`config.mk`:
```
export PLATFORM = asap7
export DESIGN_NAME = cam_cmd_frontend
export DESIGN_NICKNAME = d
export VERILOG_FILES = /design/src/rtl/cam_cmd_frontend.sv
export SDC_FILE = /design/constraint.sdc
export NUM_CORES = 1
export LEC_CHECK = 0
export ABC_AREA = 1
export BUFFER_PORTS_ARGS = -buffer_cell BUFx4_ASAP7_75t_R
export CAP_MARGIN = 20
export CORE_UTILIZATION = 35
export CORNER = BC
export CTS_CLUSTER_SIZE = 14
export DETAILED_ROUTE_END_ITERATION = 16
export SLEW_MARGIN = 25
export SYNTH_ARGS = -nofsm -noshare
export SYNTH_HDL_FRONTEND = slang
export SYNTH_SLANG_ARGS = --single-unit
```
`constraint.sdc`:
```
# times in ps, capacitances in fF
create_clock -name clk_i -period 193 [get_ports clk_i]
set_input_delay 28.95 -clock clk_i [delete_from_list [all_inputs] [get_ports clk_i]]
set_output_delay 28.95 -clock clk_i [all_outputs]
set_load 5 [all_outputs]
```
`src/rtl/cam_cmd_frontend.sv`:
```
// -----------------------------------------------------------------------------
// cam_cmd_frontend
//
// Command front end for a 32-entry CAM. Read/write/search commands arrive on a
// valid/ready stream, are buffered in a small FIFO and issued to the CAM one at
// a time. The CAM's registered result is captured and returned on a
// valid/ready response stream.
//
// Optional feature macro: CAM_FE_WRITE_ACK_EN
//   defined   : writes pass through CAPTURE/RESP and return an acknowledge
//               response (op=01, hit=1, index=cmd index, data=0).
//   undefined : writes produce no response; FSM returns to IDLE after ISSUE.
//
// Ports
//   clk_i, rst_i                 clock, synchronous active-high reset
//   cmd_valid_i / cmd_ready_o    command handshake (ready = FIFO not full)
//   cmd_op_i                     00 read, 01 write, 10 search, 11 reserved
//   cmd_index_i, cmd_data_i      command index and data
//   resp_valid_o / resp_ready_i  response handshake
//   resp_op_o, resp_hit_o, resp_index_o, resp_data_o, resp_err_o
//                                response fields
//   fifo_count_o                 FIFO occupancy
//   cam_*_enable_o               one-cycle CAM strobes
//   cam_*_index_o, cam_*_data_o  CAM index/data (hold when strobes are low)
//   cam_read_valid_i, cam_read_value_i, cam_search_valid_i,
//   cam_search_index_i           CAM results, valid the cycle after a strobe
// -----------------------------------------------------------------------------
module cam_cmd_frontend #(
  parameter int FIFO_DEPTH = 4,
  parameter int INDEX_W    = 5,
  parameter int DATA_W     = 32
) (
  input  logic                          clk_i,
  input  logic                          rst_i,
  input  logic                          cmd_valid_i,
  output logic                          cmd_ready_o,
  input  logic [1:0]                    cmd_op_i,
  input  logic [INDEX_W-1:0]            cmd_index_i,
  input  logic [DATA_W-1:0]             cmd_data_i,
  output logic                          resp_valid_o,
  input  logic                          resp_ready_i,
  output logic [1:0]                    resp_op_o,
  output logic                          resp_hit_o,
  output logic [INDEX_W-1:0]            resp_index_o,
  output logic [DATA_W-1:0]             resp_data_o,
  output logic                          resp_err_o,
  output logic [$clog2(FIFO_DEPTH):0]   fifo_count_o,
  output logic                          cam_read_enable_o,
  output logic                          cam_write_enable_o,
  output logic                          cam_search_enable_o,
  output logic [INDEX_W-1:0]            cam_read_index_o,
  output logic [INDEX_W-1:0]            cam_write_index_o,
  output logic [DATA_W-1:0]             cam_write_data_o,
  output logic [DATA_W-1:0]             cam_search_data_o,
  input  logic                          cam_read_valid_i,
  input  logic                          cam_search_valid_i,
  input  logic [DATA_W-1:0]             cam_read_value_i,
  input  logic [INDEX_W-1:0]            cam_search_index_i
);

  localparam int PTR_W = $clog2(FIFO_DEPTH);
  localparam int CNT_W = PTR_W + 1;
  localparam logic [CNT_W-1:0] DEPTH_C = CNT_W'(FIFO_DEPTH);

  localparam logic [1:0] OP_READ   = 2'b00;
  localparam logic [1:0] OP_WRITE  = 2'b01;
  localparam logic [1:0] OP_SEARCH = 2'b10;

  typedef enum logic [1:0] {S_IDLE, S_ISSUE, S_CAPTURE, S_RESP} state_t;

  // FIFO storage (payload only, no reset needed)
  logic [1:0]         fifo_op_q   [FIFO_DEPTH];
  logic [INDEX_W-1:0] fifo_idx_q  [FIFO_DEPTH];
  logic [DATA_W-1:0]  fifo_data_q [FIFO_DEPTH];

  state_t             state_q, state_d;
  logic [PTR_W-1:0]   wr_ptr_q, wr_ptr_d, rd_ptr_q, rd_ptr_d;
  logic [CNT_W-1:0]   count_q, count_d;
  logic [1:0]         op_q, op_d;
  logic [INDEX_W-1:0] idx_q, idx_d;

  logic               rd_en_q, rd_en_d, wr_en_q, wr_en_d, srch_en_q, srch_en_d;
  logic [INDEX_W-1:0] rd_idx_q, rd_idx_d, wr_idx_q, wr_idx_d;
  logic [DATA_W-1:0]  wr_data_q, wr_data_d, srch_data_q, srch_data_d;

  logic               resp_valid_q, resp_valid_d;
  logic [1:0]         resp_op_q, resp_op_d;
  logic               resp_hit_q, resp_hit_d;
  logic [INDEX_W-1:0] resp_index_q, resp_index_d;
  logic [DATA_W-1:0]  resp_data_q, resp_data_d;
  logic               resp_err_q, resp_err_d;

  logic               push, pop;
  logic [1:0]         head_op;
  logic [INDEX_W-1:0] head_idx;
  logic [DATA_W-1:0]  head_data;

  // Ready is derived from the registered count only; a same-cycle pop does
  // not free a slot for the incoming command.
  assign cmd_ready_o = (count_q < DEPTH_C);
  assign push        = cmd_valid_i && cmd_ready_o;
  assign head_op     = fifo_op_q[rd_ptr_q];
  assign head_idx    = fifo_idx_q[rd_ptr_q];
  assign head_data   = fifo_data_q[rd_ptr_q];

  always_ff @(posedge clk_i) begin
    if (push) begin
      fifo_op_q[wr_ptr_q]   <= cmd_op_i;
      fifo_idx_q[wr_ptr_q]  <= cmd_index_i;
      fifo_data_q[wr_ptr_q] <= cmd_data_i;
    end
  end

  always_comb begin
    state_d      = state_q;
    op_d         = op_q;
    idx_d        = idx_q;
    rd_en_d      = 1'b0;
    wr_en_d      = 1'b0;
    srch_en_d    = 1'b0;
    rd_idx_d     = rd_idx_q;
    wr_idx_d     = wr_idx_q;
    wr_data_d    = wr_data_q;
    srch_data_d  = srch_data_q;
    resp_valid_d = resp_valid_q;
    resp_op_d    = resp_op_q;
    resp_hit_d   = resp_hit_q;
    resp_index_d = resp_index_q;
    resp_data_d  = resp_data_q;
    resp_err_d   = resp_err_q;
    pop          = 1'b0;

    case (state_q)
      S_IDLE: begin
        if (count_q != '0) begin
          pop   = 1'b1;
          op_d  = head_op;
          idx_d = head_idx;
          case (head_op)
            OP_READ: begin
              rd_en_d  = 1'b1;
              rd_idx_d = head_idx;
              state_d  = S_ISSUE;
            end
            OP_WRITE: begin
              wr_en_d   = 1'b1;
              wr_idx_d  = head_idx;
              wr_data_d = head_data;
              state_d   = S_ISSUE;
            end
            OP_SEARCH: begin
              srch_en_d   = 1'b1;
              srch_data_d = head_data;
              state_d     = S_ISSUE;
            end
            default: begin
              // Reserved op: answer immediately with an error, CAM untouched.
              resp_valid_d = 1'b1;
              resp_op_d    = head_op;
              resp_hit_d   = 1'b0;
              resp_index_d = head_idx;
              resp_data_d  = '0;
              resp_err_d   = 1'b1;
              state_d      = S_RESP;
            end
          endcase
        end
      end

      S_ISSUE: begin
        if (op_q == OP_WRITE) begin
`ifdef CAM_FE_WRITE_ACK_EN
          state_d = S_CAPTURE;
`else
          state_d = S_IDLE;
`endif
        end else begin
          state_d = S_CAPTURE;
        end
      end

      S_CAPTURE: begin
        // CAM results are valid this cycle (one cycle after the strobe).
        resp_valid_d = 1'b1;
        resp_op_d    = op_q;
        resp_err_d   = 1'b0;
        case (op_q)
          OP_READ: begin
            resp_hit_d   = cam_read_valid_i;
            resp_index_d = idx_q;
            resp_data_d  = cam_read_value_i;
          end
          OP_SEARCH: begin
            resp_hit_d   = cam_search_valid_i;
            resp_index_d = cam_search_valid_i ? cam_search_index_i : '0;
            resp_data_d  = '0;
          end
          default: begin
            // Write acknowledge
            resp_hit_d   = 1'b1;
            resp_index_d = idx_q;
            resp_data_d  = '0;
          end
        endcase
        state_d = S_RESP;
      end

      S_RESP: begin
        if (resp_ready_i) begin
          resp_valid_d = 1'b0;
          state_d      = S_IDLE;
        end
      end

      default: state_d = S_IDLE;
    endcase

    wr_ptr_d = push ? wr_ptr_q + PTR_W'(1) : wr_ptr_q;
    rd_ptr_d = pop  ? rd_ptr_q + PTR_W'(1) : rd_ptr_q;
    count_d  = count_q;
    if (push && !pop) begin
      count_d = count_q + CNT_W'(1);
    end else if (!push && pop) begin
      count_d = count_q - CNT_W'(1);
    end
  end

  always_ff @(posedge clk_i) begin
    if (rst_i) begin
      state_q      <= S_IDLE;
      wr_ptr_q     <= '0;
      rd_ptr_q     <= '0;
      count_q      <= '0;
      op_q         <= '0;
      idx_q        <= '0;
      rd_en_q      <= 1'b0;
      wr_en_q      <= 1'b0;
      srch_en_q    <= 1'b0;
      rd_idx_q     <= '0;
      wr_idx_q     <= '0;
      wr_data_q    <= '0;
      srch_data_q  <= '0;
      resp_valid_q <= 1'b0;
      resp_op_q    <= '0;
      resp_hit_q   <= 1'b0;
      resp_index_q <= '0;
      resp_data_q  <= '0;
      resp_err_q   <= 1'b0;
    end else begin
      state_q      <= state_d;
      wr_ptr_q     <= wr_ptr_d;
      rd_ptr_q     <= rd_ptr_d;
      count_q      <= count_d;
      op_q         <= op_d;
      idx_q        <= idx_d;
      rd_en_q      <= rd_en_d;
      wr_en_q      <= wr_en_d;
      srch_en_q    <= srch_en_d;
      rd_idx_q     <= rd_idx_d;
      wr_idx_q     <= wr_idx_d;
      wr_data_q    <= wr_data_d;
      srch_data_q  <= srch_data_d;
      resp_valid_q <= resp_valid_d;
      resp_op_q    <= resp_op_d;
      resp_hit_q   <= resp_hit_d;
      resp_index_q <= resp_index_d;
      resp_data_q  <= resp_data_d;
      resp_err_q   <= resp_err_d;
    end
  end

  assign fifo_count_o        = count_q;
  assign cam_read_enable_o   = rd_en_q;
  assign cam_write_enable_o  = wr_en_q;
  assign cam_search_enable_o = srch_en_q;
  assign cam_read_index_o    = rd_idx_q;
  assign cam_write_index_o   = wr_idx_q;
  assign cam_write_data_o    = wr_data_q;
  assign cam_search_data_o   = srch_data_q;
  assign resp_valid_o        = resp_valid_q;
  assign resp_op_o           = resp_op_q;
  assign resp_hit_o          = resp_hit_q;
  assign resp_index_o        = resp_index_q;
  assign resp_data_o         = resp_data_q;
  assign resp_err_o          = resp_err_q;

endmodule
```
`asap7_excerpts/config.mk`:
```
# Excerpt of asap7/config.mk
# A value set with ?= is a default, which the design's own settings replace.
export DONT_USE_CELLS          = *x1p*_ASAP7* *xp*_ASAP7*
export DONT_USE_CELLS          += SDF* ICG*
export IO_PLACER_H             ?= M4
export IO_PLACER_V             ?= M5
export MIN_ROUTING_LAYER       ?= M2
export MIN_CLK_ROUTING_LAYER   ?= M4
export MAX_ROUTING_LAYER       ?= M7
```
`asap7_excerpts/tech.lef`:
```
# Excerpt of asap7/lef/asap7_tech_1x_201209.lef
LAYER M1
  TYPE ROUTING ;
  DIRECTION VERTICAL ;
  PITCH 0.036 ;
  WIDTH 0.018 ;
END M1
LAYER M2
  TYPE ROUTING ;
  DIRECTION HORIZONTAL ;
  WIDTH 0.018 ;
  PITCH 0.045 0.036 ;
END M2
LAYER M3
  TYPE ROUTING ;
  DIRECTION VERTICAL ;
  PITCH 0.036 ;
  WIDTH 0.018 ;
END M3
LAYER M4
  TYPE ROUTING ;
  DIRECTION HORIZONTAL ;
  PITCH 0.048 ;
  WIDTH 0.024 ;
END M4
LAYER M5
  TYPE ROUTING ;
  DIRECTION VERTICAL ;
  PITCH 0.048 ;
  WIDTH 0.024 ;
END M5
LAYER M6
  TYPE ROUTING ;
  DIRECTION HORIZONTAL ;
  PITCH 0.064 ;
  WIDTH 0.032 ;
END M6
LAYER M7
  TYPE ROUTING ;
  DIRECTION VERTICAL ;
  PITCH 0.064 ;
  WIDTH 0.032 ;
  TYPE ROUTING ;
  DIRECTION VERTICAL ;
END M7
# Excerpt of asap7/lef/asap7sc7p5t_28_R_1x_220121a.lef
SITE asap7sc7p5t
  CLASS CORE ;
  SIZE 0.054 BY 0.270 ;
END asap7sc7p5t
```
`asap7_excerpts/setRC.tcl`:
```
# Excerpt of asap7/setRC.tcl
# Resistance in kohm and capacitance in fF, per um of wire. Final timing uses extracted values instead.
set_layer_rc -layer M2 -resistance 4.62311E-02 -capacitance 1.84542E-01
set_layer_rc -layer M3 -resistance 3.63251E-02 -capacitance 1.53955E-01
set_layer_rc -layer M4 -resistance 2.03083E-02 -capacitance 1.89434E-01
set_layer_rc -layer M5 -resistance 1.93005E-02 -capacitance 1.71593E-01
set_layer_rc -layer M6 -resistance 1.18619E-02 -capacitance 1.76146E-01
set_layer_rc -layer M7 -resistance 1.25311E-02 -capacitance 1.47030E-01
set_wire_rc -signal -resistance 3.23151E-02 -capacitance 1.73323E-01
set_wire_rc -clock -resistance 5.13971E-02 -capacitance 1.44549E-01
```
`asap7_excerpts/cells.lib`:
```
/* An excerpt, not the whole library; the values are those that the flow read. Cells: for some kinds
   of gate, the type with the most instances after synthesis of run 1. Some cells of the worst setup
   path after layout of run 1 are included. Delay tables are given for some arcs of that path. Units
   and nominal conditions, the same in each file, are given once. Other cells, attributes and tables
   are omitted. */
/* asap7/lib/NLDM/asap7sc7p5t_AO_RVT_FF_nldm_211120.lib.gz */
library (asap7sc7p5t_AO_RVT_FF_nldm_211120) {
  delay_model : table_lookup;
  capacitive_load_unit (1,ff);
  leakage_power_unit : "1pW";
  time_unit : "1ps";
  voltage_unit : "1V";
  nom_temperature : 0;
  nom_voltage : 0.77;
  operating_conditions (PVT_0P77V_0C) {
    process : 1;
    temperature : 0;
    voltage : 0.77;
  }
  cell (AO21x1_ASAP7_75t_R) {
    area : 0.08748;
    leakage_power () {
      value : 82.0151;
    }
    pin (Y) {
      direction : output;
      function : "(A1 * A2) + (B)";
      max_capacitance : 46.08;
    }
    pin (A1) {
      direction : input;
      capacitance : 0.620008;
    }
    pin (A2) {
      direction : input;
      capacitance : 0.634173;
    }
    pin (B) {
      direction : input;
      capacitance : 0.634463;
    }
  }
}
/* asap7/lib/NLDM/asap7sc7p5t_INVBUF_RVT_FF_nldm_220122.lib.gz */
library (asap7sc7p5t_INVBUF_RVT_FF_nldm_211120) {
  lu_table_template (delay_template_7x7_x1) {
    variable_1 : input_net_transition;
    variable_2 : total_output_net_capacitance;
  }
  cell (BUFx3_ASAP7_75t_R) {
    area : 0.08748;
    pin (Y) {
      direction : output;
      function : "A";
      max_capacitance : 92.16;
      timing () {
        related_pin : "A";
        timing_sense : positive_unate;
        timing_type : combinational;
        cell_fall (delay_template_7x7_x1) {
          index_1 ("5, 10, 20, 40, 80, 160, 320");
          index_2 ("1.44, 2.88, 5.76, 11.52, 23.04, 46.08, 92.16");
          values ( \
            "12.1753, 13.7857, 16.5021, 21.2998, 30.376, 48.2728, 83.9723", \
            "13.7892, 15.4008, 18.1104, 22.91, 31.9999, 49.9048, 85.5989", \
            "16.8735, 18.4813, 21.196, 26.0084, 35.091, 52.977, 88.6855", \
            "21.4569, 23.1935, 26.0286, 30.9357, 40.0614, 57.9568, 93.6266", \
            "27.9178, 29.7985, 32.795, 37.8172, 47.0131, 64.9496, 100.498", \
            "36.7644, 38.8452, 42.1467, 47.4446, 56.6964, 74.5096, 110.114", \
            "49.6091, 51.953, 55.6697, 61.3955, 71.0156, 88.8578, 124.479" \
          );
        }
      }
    }
    pin (A) {
      direction : input;
      capacitance : 0.693513;
    }
  }
}
/* asap7/lib/NLDM/asap7sc7p5t_SIMPLE_RVT_FF_nldm_211120.lib.gz */
library (asap7sc7p5t_SIMPLE_RVT_FF_nldm_250407) {
  lu_table_template (delay_template_7x7) {
    variable_1 : input_net_transition;
    variable_2 : total_output_net_capacitance;
  }
  cell (NAND2x1_ASAP7_75t_R) {
    area : 0.08748;
    cell_leakage_power : 73.0228;
    leakage_power () {
      value : 73.0228;
    }
    pin (Y) {
      direction : output;
      function : "(!A) + (!B)";
      max_capacitance : 46.08;
    }
    pin (A) {
      direction : input;
      capacitance : 1.07898;
    }
    pin (B) {
      direction : input;
      capacitance : 1.08055;
    }
  }
  cell (NAND3x2_ASAP7_75t_R) {
    area : 0.2916;
    pin (Y) {
      direction : output;
      function : "(!A) + (!B) + (!C)";
      max_capacitance : 92.16;
      timing () {
        related_pin : "A";
        timing_sense : negative_unate;
        timing_type : combinational;
        cell_fall (delay_template_7x7) {
          index_1 ("5, 10, 20, 40, 80, 160, 320");
          index_2 ("1.44, 2.88, 5.76, 11.52, 23.04, 46.08, 92.16");
          values ( \
            "5.60732, 7.12977, 10.0767, 15.8469, 27.3069, 50.1441, 95.789", \
            "6.76008, 8.531, 11.4943, 17.2923, 28.7605, 51.6223, 97.2576", \
            "8.09697, 10.3867, 14.1111, 20.2056, 31.7062, 54.57, 100.253", \
            "9.5162, 12.5646, 17.4799, 25.2417, 37.5974, 60.513, 106.201", \
            "10.7713, 14.7026, 21.2163, 31.5586, 47.4278, 72.4032, 118.168", \
            "11.0166, 16.2306, 24.8053, 38.5882, 59.5308, 91.8298, 141.965", \
            "8.55649, 15.4539, 26.9256, 44.9958, 72.8261, 115.627, 180.516" \
          );
        }
      }
    }
    pin (A) {
      direction : input;
      capacitance : 2.8911;
    }
    pin (B) {
      direction : input;
      capacitance : 2.82094;
    }
    pin (C) {
      direction : input;
      capacitance : 2.6173;
    }
  }
}
/* asap7/lib/NLDM/asap7sc7p5t_SEQ_RVT_FF_nldm_220123.lib */
library (asap7sc7p5t_SEQ_RVT_FF_nldm_220123) {
  cell (DFFHQNx1_ASAP7_75t_R) {
    area : 0.2916;
    leakage_power () {
      value : 150.698;
    }
    pin (QN) {
      direction : output;
      function : "IQN";
      max_capacitance : 46.08;
    }
    pin (CLK) {
      direction : input;
      capacitance : 0.52201;
    }
    pin (D) {
      direction : input;
      capacitance : 0.62135;
    }
    ff (IQN,IQNN) {
      clocked_on : "CLK";
      next_state : "!D";
    }
  }
}
```
==> Word-level counts from Yosys, hierarchy flattened <==
Memory sizes are Yosys's and may differ from the RTL's. A register that Yosys moved wholly into a read port is not among the register bits.
Cells that the tools add are included.
{ "op_classes": {"n_addsub": 4, "n_mul": 0, "div_mod_pow": 0, "order_cmp": 1, "eq_ne": 10, "shift": 0, "muxes": 41, "bitwise": 2, "n_reduce_logical": 21} }
{ "op_table": {"columns": ["op", "count"], "rows": [
  ["32-bit two-way mux", 3],
  ["32-bit one-hot mux with 2 select lines", 1],
  ["2-bit two-way mux", 12],
  ["5-bit two-way mux", 4],
  ["1-bit two-way mux", 12],
  ["3-bit AND reduction", 4],
  ["5-bit one-hot mux with 2 select lines", 1],
  ["2-bit == test (second input constant)", 4],
  ["2-bit one-hot mux with 4 select lines", 1],
  ["2-bit by 1-bit == test with 1-bit output (second input constant)", 3],
  ["2-bit logical NOT", 3],
  ["3-bit two-way mux", 2],
  ["2-bit != test (second input constant)", 3],
  ["1-bit one-hot mux with 2 select lines", 3],
  ["3-bit nonzero test", 2],
  ["3-bit OR reduction", 2],
  ["2-bit by 1-bit adder with 2-bit output (second input constant)", 2],
  ["2-bit one-hot mux with 2 select lines", 1],
  ["2-bit AND reduction", 2],
  ["4-bit AND reduction", 1],
  ["2-bit nonzero test", 2],
  ["3-bit by 1-bit adder with 3-bit output (second input constant)", 1],
  ["1-bit logical AND", 3],
  ["3-bit less-than comparator (second input constant)", 1],
  ["other kinds (4)", 6]
]} }
{ "totals": {"regBits": 135, "latchBits": 0, "ramBits": 156, "rom_bits": 0, "output_inout_bits": 123, "elab_cells": 101, "memories": 3} }
{ "memory_table": {"columns": ["name", "words", "word_bits", "rd", "rd_clocked_by_memory_dff", "wr", "line", "source"], "rows": [
  ["fifo_data_q", 4, 32, 1, 1, 1, "74", "logic [DATA_W-1:0] fifo_data_q [FIFO_DEPTH];"],
  ["fifo_idx_q", 4, 5, 1, 1, 1, "73", "logic [INDEX_W-1:0] fifo_idx_q [FIFO_DEPTH];"],
  ["fifo_op_q", 4, 2, 1, 1, 1, "72", "logic [1:0] fifo_op_q [FIFO_DEPTH];"]
]} }

==> Depth between registers and ports, before layout <==
Gate-level depths: netlist of run 1.
{ "depth": {"depth_word": 6, "depth_mapped": 11, "depth_no_buf": 9} }

==> Least setup slack after synthesis of run 1 <==
Ideal clock, no wire load.
{ "synth_timing": {"path_kind": "register to register", "startpoint": "register count_q[2], in the netlist fifo_count_o[2]", "endpoint": "register wr_data_q[10], in the netlist cam_write_data_o[10]", "setup_time_ps": 15.4, "t_arrival_ps": 230.8, "required_ps": 177.6, "path_slack_ps": -53.2, "stages_incl_launch_ff": 10, "synth_period_minus_slack_ps": 246.2, "cell_sequence": "DFFHQNx1 > INVx2 > OR3x2 > NAND2x2 > INVx4 > NAND2x1 > NOR2x1 > BUFx6f > BUFx6f > AOI21x1"} }
{ "synth_between": {"elab_chain_cells": 2} }
{ "synth_lines": {"columns": ["item", "line", "source"], "rows": [
  ["from (decl)", "78", "logic [CNT_W-1:0] count_q, count_d;"],
  ["from (signal assigned)", "253", "count_q <= count_d;"],
  ["3-bit nonzero test", "135", "if (count_q != '0) begin"],
  ["3-bit AND reduction (no line)", null, null],
  ["to (signal assigned)", "261", "wr_data_q <= wr_data_d;"],
  ["to (decl)", "84", "logic [DATA_W-1:0] wr_data_q, wr_data_d, srch_data_q, srch_data_d;"]
]} }
Every way passes these cells.
A chain may end at the register's enable or synchronous reset.

==> Use of the excerpt's cells after synthesis of run 1 <==
{ "synth_cells_by_type": {"columns": ["lib_cell", "count", "total_area_um2"], "rows": [
  ["DFFHQNx1", 293, 85.439],
  ["NAND2x1", 231, 20.208],
  ["AO21x1", 219, 19.158],
  ["BUFx3", 7, 0.612],
  ["NAND3x2", 2, 0.583],
  ["types not in the excerpt (23)", 661, 58.787],
  ["total", 1413, 184.787]
]} }

==> Cell delays on the worst setup path of the routed design of run 1 <==
Loads are pin plus wire capacitance. Wire resistance can move a delay away from a plain table lookup.
{ "layout_launch": {"path_kind": "register to register", "launch_clock_arrival_ps": 71.8} }
{ "layout_arcs": {"columns": ["lib_cell", "arc", "edge_in_out", "wire_delay_in_ps", "in_slew_ps", "load_fF", "cell_delay_ps"], "rows": [
  ["DFFHQNx2", "CLK->QN", "rise->fall", 0.0, 11.0, 4.13, 48.5],
  ["BUFx6f", "A->Y", "fall->fall", 0.2, 25.0, 5.68, 18.8],
  ["OAI21x1", "A2->Y", "fall->rise", 0.4, 9.2, 1.20, 9.9],
  ["NOR2x1", "B->Y", "rise->fall", 0.1, 16.0, 2.39, 12.9],
  ["NOR2x2", "B->Y", "fall->rise", 0.3, 17.2, 5.87, 15.6],
  ["BUFx3", "A->Y", "rise->rise", 0.3, 22.5, 3.01, 18.0],
  ["NAND3x2", "A->Y", "rise->fall", 0.2, 9.8, 9.82, 14.6],
  ["BUFx3", "A->Y", "fall->fall", 0.4, 30.1, 2.62, 20.3],
  ["BUFx6f", "A->Y", "fall->fall", 0.8, 9.2, 8.23, 15.0],
  ["AO21x1", "A1->Y", "fall->fall", 1.6, 12.7, 1.46, 18.7],
  ["AOI21x1", "B->Y", "fall->rise", 0.2, 11.9, 1.03, 10.4]
]} }
{ "layout_capture": {"t_arrival_ps": 279.2, "required_ps": 255.0, "path_slack_ps": -24.3} }

==> flow_summary_export.csv, run 1 <==
group,metric,value,unit
flow_run,maxCapViolCount,0,
floorplanning,die_h,25.0,um
drt,viasPerCell,6.69,
grt,grt_pass1_vias,12600,
synth,async_flop_share,0,%
clock_network,h-tree-depth,1,
floorplanning,io_pins,205,
setup_path,r2r_setup_slack,-24,ps
power,total_power,13500,uW
outcome,violations,"setup timing",
floorplanning,start_util,35.5,%
drt,post_drt_wl_per_cell,2.15,um
synth,synthesis.area,185,sq um
cells_and_area,nets,1921,
synth,ys_types,28,
cells_and_area,stdcell_count,2008,
setup_path,reg2regPathDepth,10,
setup_path,crit_path_max_fanout,10,
drt,routed_wl,4320,um
outcome,status,"finished with violations",
synth,synth_seq_cells,293,
setup_path,start_kind,"flop",
drt,first_pass_iters,4,
synth,syn-num-nets,1496,
cells_and_area,fin_util,46.0,%
sta,tightestPinTransition,103,ps
sta,final.setup.tns,-1961,ps
sta,hold_viol_final,0,
setup_path,arrival,279,ps
clock_network,insertion_delay,72,ps
floorplanning,die_area,624,sq um
setup_path,path_class,"reg -> reg",
clock_network,path_clk_slew,11,ps
sta,finalCritPeriodShare,113,%
synth,synth_warnings,1,
sta,rsz0062_at_grt,"yes",
sta,slew_viol_final,0,
synth,postSynthCellCount,1413,
floorplanning,die_w,25.0,um
clock_network,cts.sinks,293,
power,p_per_area,56600,nW/um^2
sta,max_freq,4.60,GHz
synth,synthFlopType,"DFFHQNx1",
placed_design,place_congestion,0.551,
drt,drtAntennaViolNets,0,
grt,grt_max_degree,39,
worst_hold_path,hold_class,"in -> reg",
drt,drt_iter0_drc,201,
grt,grt-ovfl-total,0,
placed_design,port_buffers,204,
sta,maxSlewHeadroom,67.7,%
grt,grt_pass1_wl,6660,um
clock_network,cts_tree,"done",
floorplanning,rows,84,
setup_path,critPathRequiredTime,255,ps
synth,synth_top_area_cell,"DFFHQNx1",
sta,clock-skew-final,8.51,ps
synth,avgSynthCellArea,0.131,sq um
placed_design,pre_cts_slack,-25.5,ps
sta,setup_ws,-24.3,ps
worst_hold_path,hp-start,"cmd_data_i[2]",
worst_hold_path,min_path_cells,4,
power,ir_drop,12.2,mV
placed_design,placedCellCount,1782,
grt,grt_usage,8.22,%
drt,vias,13400,
drt,drcViolationCount,0,
cells_and_area,antenna_cells,0,
synth,yosysSeqAreaShare,46.2,%
synth,synthTopCellsByArea,"DFFHQNx1, NAND2x1, AO21x1, OA21x2, AOI21x1",
clock_network,cts_max_path_buffers,3,
setup_path,endpoint_kind,"flop",
placed_design,hpwl,2930,um
clock_network,clock-root-buffer,"BUFx8",
floorplanning,fp.coreArea,521,sq um
sta,finalCriticalPeriod,217,ps
clock_network,numCtsBuffers,24,
sta,setup_violations,115,
power,p_leak,0.160,uW
cells_and_area,area_growth,29.6,%
synth,synth_top_area_share,46.2,%
cells_and_area,drive_gt1_share,42.1,%
repair_timing:
item,CTS,global route
hold endpoints to repair,199,1
resized for setup,51,28
gates cloned,5,5
hold buffers,170,1
setup buffers,8,10
setup endpoints to repair,125,120
pin swaps,30,18
stage by stage:
stage | instance area, sq um | hold WS, ps
6_report | 240 | 3.55
5_1_grt | 240 | 0.186
4_1_cts | 237 | 0.0543
3_5_place_dp | 214 | 37.1
3_3_place_gp | 214 | 36.4
2_1_floorplan | 186 | 34.0
logic make-up (layout without fill, tap and decap cells):
logic type	Yosys count	count (layout)	share of synthesized area, %
adders and majority gates	1	1	0.110
xor gates and xnor gates	2	2	0.174
buffers and inverters	243	670	7.56
AOI/OAI and AO/OA	537	537	29.5
and+or+nand+nor	337	337	16.4
DFF	293	293	46.2
worst max-delay path, cell delays in order (launching register included):
cell and delay [ps]:
DFFHQNx2 49, BUFx6f 19, OAI21x1 10, NOR2x1 13, NOR2x2 16, BUFx3 18
NAND3x2 15, BUFx3 20, BUFx6f 15, AO21x1 19, AOI21x1 10
sequential cells by signal (all words and copies together) (netlist names), named ones only:
signal               count
resp_hit_o               1
cam_write_enable_o       1
fifo_op_q                8
cam_search_data_o       32
resp_err_o               1
state_q                  2
fifo_count_o             3
resp_data_o             32
resp_op_o                2
idx_q                    5
cam_read_index_o         5
fifo_idx_q              20
cam_read_enable_o        1
cam_search_enable_o      1
fifo_data_q            128
resp_valid_o             1
cam_write_index_o        5
wr_ptr_q                 2
resp_index_o             5
op_q                     2
cam_write_data_o        32
rd_ptr_q                 2
per-layer routing:
metal	vias to the layer above	GRT usage, %	wire (um)
M3	584	16.3	2010
M1	5414	-	-
M2	7314	20.0	1840
M4	116	2.07	346
M5	2	1.47	117
M7	-	0	0
M6	0	0	1
cells in the final DEF (no fill, tap or decap), drive strengths merged, types with 3 or more instances in the layout:
| cell type | instances |
|---|---|
| AO21 | 219 |
| NAND2 | 233 |
| NAND3 | 3 |
| DFFHQN | 293 |
| AOI211 | 6 |
| AOI21 | 118 |
| INV | 147 |
| AND2 | 38 |
| NOR2 | 51 |
| OAI21 | 21 |
| AND3 | 11 |
| OAI22 | 10 |
| BUF | 522 |
| OA21 | 160 |
where the power goes:
group          total [uW]  internal (uW)  switching (uW)
Combinational        6890           3380            3520
Sequential           4700           4090             612
Clock                1950           1100             855
Total               13500           8560            4980
cell type report:
| type | count | area, sq um |
|---|---|---|
| clock buffer | 27 | 7.48 |
| inverter | 147 | 6.66 |
| multi-input combinational | 877 | 87.1 |
| timing repair buffer | 495 | 47.6 |
| clock inverter | 1 | 0.379 |
| fill | 2577 | 281 |
| tap | 168 | 4.90 |
| sequential | 293 | 85.5 |
path summary, 6_finish.rpt:
check / to
worst max-delay path: cam_search_data_o[4]
worst min-delay path: fifo_data_q[3][2]
worst min register to register: resp_valid_o
worst max register to register: cam_search_data_o[4]
synthesized netlist by cell type, types with 4 or more instances:
master and number:
AOI21x1 118, INVx2 4, AO21x1 219, AND2x2 38, INVx1 141, AOI211x1 6
AND3x1 11, DFFHQNx1 293, NOR2x1 48, OA21x2 160, BUFx3 7, OAI21x1 21
BUFx2 84, OAI22x1 10, NAND2x1 231
No activity file was read; power rests on OpenSTA's default activity.
==> run 2, diff against run 1 <==
--- a/config.mk
+++ b/config.mk
@@ -12,7 +12,7 @@
 export CORNER = BC
 export CTS_CLUSTER_SIZE = 14
 export DETAILED_ROUTE_END_ITERATION = 16
-export SLEW_MARGIN = 25
+export SLEW_MARGIN = 15
 export SYNTH_ARGS = -nofsm -noshare
 export SYNTH_HDL_FRONTEND = slang
 export SYNTH_SLANG_ARGS = --single-unit
==> constraint.sdc (replaced) <==
# times in ps, capacitances in fF
create_clock -name clk_i -period 236 [get_ports clk_i]
set_input_delay 35.4 -clock clk_i [delete_from_list [all_inputs] [get_ports clk_i]]
set_output_delay 35.4 -clock clk_i [all_outputs]
set_load 5 [all_outputs]
==> run 2 against run 1 <==
The flow now finishes without violations. Setup slack better by 30 ps. Design area down 4.4%. Clock power down 18%. Count of clock-buffer cells in the layout unchanged. Final cell count down 3.9%. Routed wire length down 2.6%. Maximum frequency down 5.7%. Via count down 3.5%. First-iteration DRC count down 20%. Largest cell class unchanged.
==> flow_summary_export.csv, run 2 (synthesis results as in run 1) <==
group,metric,value,unit
setup_path,crit_path_max_fanout,15,
floorplanning,io_pins,205,
placed_design,port_buffers,204,
drt,post_drt_wl_per_cell,2.18,um
placed_design,place_congestion,0.546,
floorplanning,rows,84,
power,p_per_area,45900,nW/um^2
cells_and_area,nets,1843,
drt,routed_wl,4200,um
sta,finalCriticalPeriod,230,ps
sta,setup_violations,0,
clock_network,numCtsBuffers,24,
cells_and_area,largest_reg_flops,128,
worst_hold_path,min_path_cells,5,
setup_path,r2r_setup_slack,6,ps
outcome,status,"complete, no violations",
cells_and_area,multi_input_comb_area,85.7,sq um
floorplanning,die_h,25.0,um
power,ir_drop,11.2,mV
cells_and_area,seqCellArea,85.5,sq um
floorplanning,die_area,624,sq um
sta,setup_ws,5.55,ps
sta,maxSlewHeadroom,62.1,%
cells_and_area,antenna_cells,0,
floorplanning,die_w,25.0,um
setup_path,start_kind,"flop",
floorplanning,fp.coreArea,521,sq um
setup_path,critPathRequiredTime,293,ps
sta,clock-skew-final,7.11,ps
cells_and_area,fill_cells,2543,
cells_and_area,area_growth,23.9,%
clock_network,insertion_delay,72,ps
cells_and_area,layout_common_cells,"DFFHQNx1, NAND2x1, AO21x1",
drt,drt-m2-wl,1820,um
sta,finalCritPeriodShare,97.6,%
clock_network,h-tree-depth,1,
sta,max_freq,4.34,GHz
clock_network,clock-root-buffer,"BUFx8",
drt,drcViolationCount,0,
cells_and_area,final_common_cell,"DFFHQNx1",
grt,grt-ovfl-total,0,
setup_path,endpoint_kind,"flop",
worst_hold_path,hp-start,"cam_search_index_i[1]",
drt,route.m3.wl,1920,um
drt,vias,13000,
setup_path,rr_endpoint,"resp_data_o[19]",
setup_path,arrival,288,ps
flow_run,maxCapViolCount,0,
sta,final.setup.tns,0,ps
setup_path,reg2regPathDepth,11,
placed_design,dpl_cell_area,210,sq um
setup_path,path_class,"reg -> reg",
grt,grt_max_degree,53,
drt,drt_iter0_drc,161,
placed_design,pre_cts_slack,4.81,ps
worst_hold_path,hold_class,"in -> reg",
cells_and_area,largest_register,"fifo_data_q",
drt,first_pass_iters,4,
sta,hold_viol_final,0,
sta,slew_viol_final,0,
grt,grt_pass1_vias,12200,
placed_design,hpwl,2880,um
sta,tightestPinTransition,121,ps
cells_and_area,design_area,229,sq um
clock_network,path_clk_slew,12,ps
floorplanning,start_util,35.5,%
cells_and_area,drive_gt1_share,37.9,%
grt,grt_pass1_wl,6530,um
clock_network,cts.sinks,293,
power,p_leak,0.145,uW
sta,rsz0062_at_grt,"yes",
clock_network,cts_tree,"done",
drt,drtAntennaViolNets,0,
drt,viasPerCell,6.72,
clock_network,cts_max_path_buffers,3,
grt,grt_usage,8.09,%
drt,wl_m4,328,um
worst_hold_path,worst_hold_path.endpoint,"resp_index_o[1]",
==> run 2: cell count changes in the layout (fill, tap and decap cells not counted), moves of 3 or more <==
cell and change:
BUFx12f -6, BUFx2 -20, BUFx3 -29, BUFx6f -22, INVx1 +3, NAND2x1 +16
NAND2x2 -16, NOR2x1 +8, NOR2x2 -8
==> run 2: where the power goes <==
part           total, uW  internal (uW)  switching [uW]
logic               5050           2360            2690
clock network       1600            898             701
registers           3850           3340             505
total              10500           6600            3900
==> run 2: layer usage <==
| metal | global-route usage (%) | share of wire (%) |
|---|---|---|
| M4 | 1.97 | 7.8 |
| M3 | 15.8 | 46 |
| M7 | 0 | 0 |
| M2 | 20.0 | 43 |
| M6 | 0 | 0 |
| M5 | 1.59 | 3.1 |
==> run 2: layout make-up <==
type / count / area share (%)
Clock buffer: 27 / 3.27
Clock inverter: 1 / 0.166
Inverter: 147 / 2.87
Multi-Input combinational cell: 877 / 37.4
Sequential cell: 293 / 37.3
Tap cell: 168 / 2.14
Timing Repair Buffer: 417 / 16.8
==> run 2: worst max path at each step <==
stage	from	endpoint	slack, ps
2_1_floorplan	fifo_count_o[2]	cam_write_data_o[10]	2
3_3_place_gp	flop	resp_index_o[3]	8
3_5_place_dp	flop	resp_op_o[1]	5
4_1_cts	flop	resp_data_o[8]	2
5_1_grt	flop	resp_data_o[19]	-0.9
6_report	flop	resp_data_o[19]	6
==> run 2: metrics by stage <==
stage | power, uW | util, % | hold slack (ps) | std cells
final | 10500 | 44.0 | 4.45 | 1930
after global routing | 10900 | 44.0 | 3.28 | 1930
after CTS | 10500 | 43.9 | 0.474 | 1924
after detailed placement | 8890 | 40.3 | 39.6 | 1746
after global placement | 8880 | 40.3 | 39.5 | 1746
after floorplan | 7830 | - | 35.1 | 1413
==> run 2: repair_timing <==
item | in CTS | in global routing
hold buffers | 150 | 1
endpoints found under the hold margin | 203 | 1
setup buffers | 0 | 5
setup endpoints to repair | 0 | 45
gates resized for setup | 0 | 4
==> run 2: critical path, stage by stage, from the launching register on <==
cell	delay, ps
DFFHQNx2	52
INVx3	15
NOR2x1	10
NOR2x1	12
NOR2x2	11
BUFx6f	17
NAND2x2	9
NOR2x1	11
AOI21x1	23
BUFx6f	25
NAND2x1	11
AOI21x1	9
==> run 3, diff against run 2 <==
--- a/config.mk
+++ b/config.mk
@@ -6,12 +6,14 @@
 export NUM_CORES = 1
 export LEC_CHECK = 0
 export ABC_AREA = 1
-export BUFFER_PORTS_ARGS = -buffer_cell BUFx4_ASAP7_75t_R
 export CAP_MARGIN = 20
+export CORE_MARGIN = 1.2
 export CORE_UTILIZATION = 35
 export CORNER = BC
+export CTS_BUF_LIST = BUFx16f_ASAP7_75t_R
 export CTS_CLUSTER_SIZE = 14
 export DETAILED_ROUTE_END_ITERATION = 16
+export DONT_BUFFER_PORTS = 1
 export SLEW_MARGIN = 15
 export SYNTH_ARGS = -nofsm -noshare
 export SYNTH_HDL_FRONTEND = slang
==> run 3 against run 2 <==
Final cell count is 6.3% lower. Die area is 3.2% higher. Largest cell class unchanged. Register-to-register slack better by 2 ps. Global-route usage is 0.28 points lower. Clock skew is 1.2 ps lower. Highest routed layer unchanged. Critical path depth is 1 higher. Sequential power hardly changed. Hold slack better by 0.68 ps. Power is 2.1% lower. Routed wire length is 0.67% higher. Via count is 2.6% lower.
==> flow_summary_export.csv, run 3 (synthesis results as in run 1) <==
group,metric,value,unit
sta,finalCritPeriodShare,97.0,%
cells_and_area,fill_cells,2505,
power,switching_share,37.6,%
placed_design,port_buffers,0,
cells_and_area,largest_reg_flops,128,
setup_path,arrival,277,ps
power,total_power,10300,uW
sta,finalCriticalPeriod,229,ps
drt,drcViolationCount,0,
drt,viasPerCell,6.98,
sta,setup_violations,0,
worst_hold_path,hold_class,"in -> reg",
sta,rsz0062_at_grt,"no",
floorplanning,die_area,644,sq um
drt,route.m3.wl,1970,um
sta,timing.hold.ws,5.13,ps
cells_and_area,nets,1721,
cells_and_area,final_common_cell,"DFFHQNx1",
clock_network,numCtsBuffers,24,
cells_and_area,drive_gt1_share,33.2,%
placed_design,place_congestion,0.554,
setup_path,endpoint_kind,"flop",
sta,slew_viol_final,0,
power,p_seq_share,37.5,%
floorplanning,die_h,25.4,um
setup_path,path_class,"reg -> reg",
sta,final.setup.tns,0,ps
cells_and_area,design_area,215,sq um
drt,wl_m4,380,um
cells_and_area,multi_input_comb_area,85.7,sq um
outcome,status,"complete, no violations",
drt,drt-m2-wl,1770,um
grt,grt_pass1_vias,11900,
placed_design,dpl_cell_area,189,sq um
power,p_per_area,47900,nW/um^2
sta,max_freq,4.37,GHz
flow_run,maxCapViolCount,0,
drt,post_drt_wl_per_cell,2.34,um
floorplanning,die_w,25.4,um
clock_network,cts_max_path_buffers,3,
power,p_leak,0.135,uW
clock_network,cts.sinks,293,
power,p_sw,3860,uW
drt,drt_iter0_drc,138,
drt,drtAntennaViolNets,0,
sta,hold_viol_final,0,
power,power_frac_clock,16.2,%
power,ir_drop,9.81,mV
floorplanning,io_pins,205,
floorplanning,start_util,35.6,%
power,power_frac_comb,46.3,%
sta,clock-skew-final,5.90,ps
cells_and_area,largest_register,"fifo_data_q",
cells_and_area,layout_common_cells,"DFFHQNx1, BUFx2, NAND2x1",
clock_network,path_clk_slew,10,ps
power,intPower,6420,uW
grt,grt_pass1_wl,6520,um
cells_and_area,fin_util,41.3,%
clock_network,clock-root-buffer,"BUFx16f",
sta,tightestPinTransition,181,ps
grt,grt-ovfl-total,0,
grt,grt_max_degree,51,
cells_and_area,area_growth,16.1,%
drt,vias,12600,
cells_and_area,antenna_cells,0,
clock_network,insertion_delay,60,ps
sta,maxSlewHeadroom,43.4,%
drt,first_pass_iters,3,
clock_network,h-tree-depth,1,
setup_path,critPathRequiredTime,285,ps
setup_path,crit_path_max_fanout,8,
drt,routed_wl,4230,um
floorplanning,rows,84,
clock_network,cts_tree,"done",
setup_path,start_kind,"flop",
placed_design,hpwl,2790,um
grt,grt_usage,7.81,%
cells_and_area,seqCellArea,85.5,sq um
floorplanning,fp.coreArea,519,sq um
run 3: cell types whose count changed in the layout (fill, tap and decap cells not counted), sizes merged:
cell,before,now
BUF,444,320
INV,147,150
CKINVDC,1,0
run 3: final cells by class:
class,count,area share [%]
clock buffer,25,3.74
inverter,147,3.07
timing repair buffer,295,11.1
sequential,293,39.8
clock inverter,3,0.0612
tap,168,2.28
multi-input combinational,877,39.9
run 3: power groups by stage:
stage	sequential (uW)	combinational (uW)	clock [uW]
CTS	3860	4710	1680
global route	3900	4990	1740
floorplan	3860	3970	0
global placement	3910	4400	0
finish	3850	4760	1670
detailed placement	3910	4420	0
run 3: critical path, stage by stage (launching register included):
cell and delay, ps:
DFFHQNx2 51, INVx3 15, NOR2x1 10, NOR2x1 13, NOR2x2 14, NAND2x2 13
NOR2x1 11, AOI21x1 18, BUFx6f 18, BUFx6f 16, NAND2x1 9, AOI21x1 10
BUFx2 18
run 3: worst paths after layout:
check | from | end | slack [ps] | cells after the start
hold reg to reg | resp_valid_o | resp_valid_o | 37 | 1
setup reg to reg | flop | resp_data_o[17] | 7 | 12
setup / recovery | flop | resp_data_o[17] | 7 | 12
hold / removal | cmd_valid_i | wr_ptr_q[0] | 5 | 3
run 3: routing by layer:
metal	up-vias	part of all wire (%)	GRT usage, %
M7	-	0	0
M6	0	0	0
M5	0	2.7	1.50
M4	129	9.0	2.35
M3	582	46	15.4
M2	6898	42	18.7
M1	5014	-	-
run 3: stage by stage:
step | setup WS (ps) | cells
global placement | 11.2 | 1542
detailed placement | 10.5 | 1542
floorplan | 1.67 | 1413
CTS | 2.56 | 1798
finish | 7.18 | 1808
global route | 0.564 | 1808
run 3: what timing repair did:
| item | CTS | global route |
|---|---|---|
| endpoints found under the setup margin | 0 | 24 |
| hold endpoints to repair | 242 | 0 |
| hold buffers | 228 | 0 |
| resized for setup | 0 | 2 |
| setup buffers | 0 | 10 |
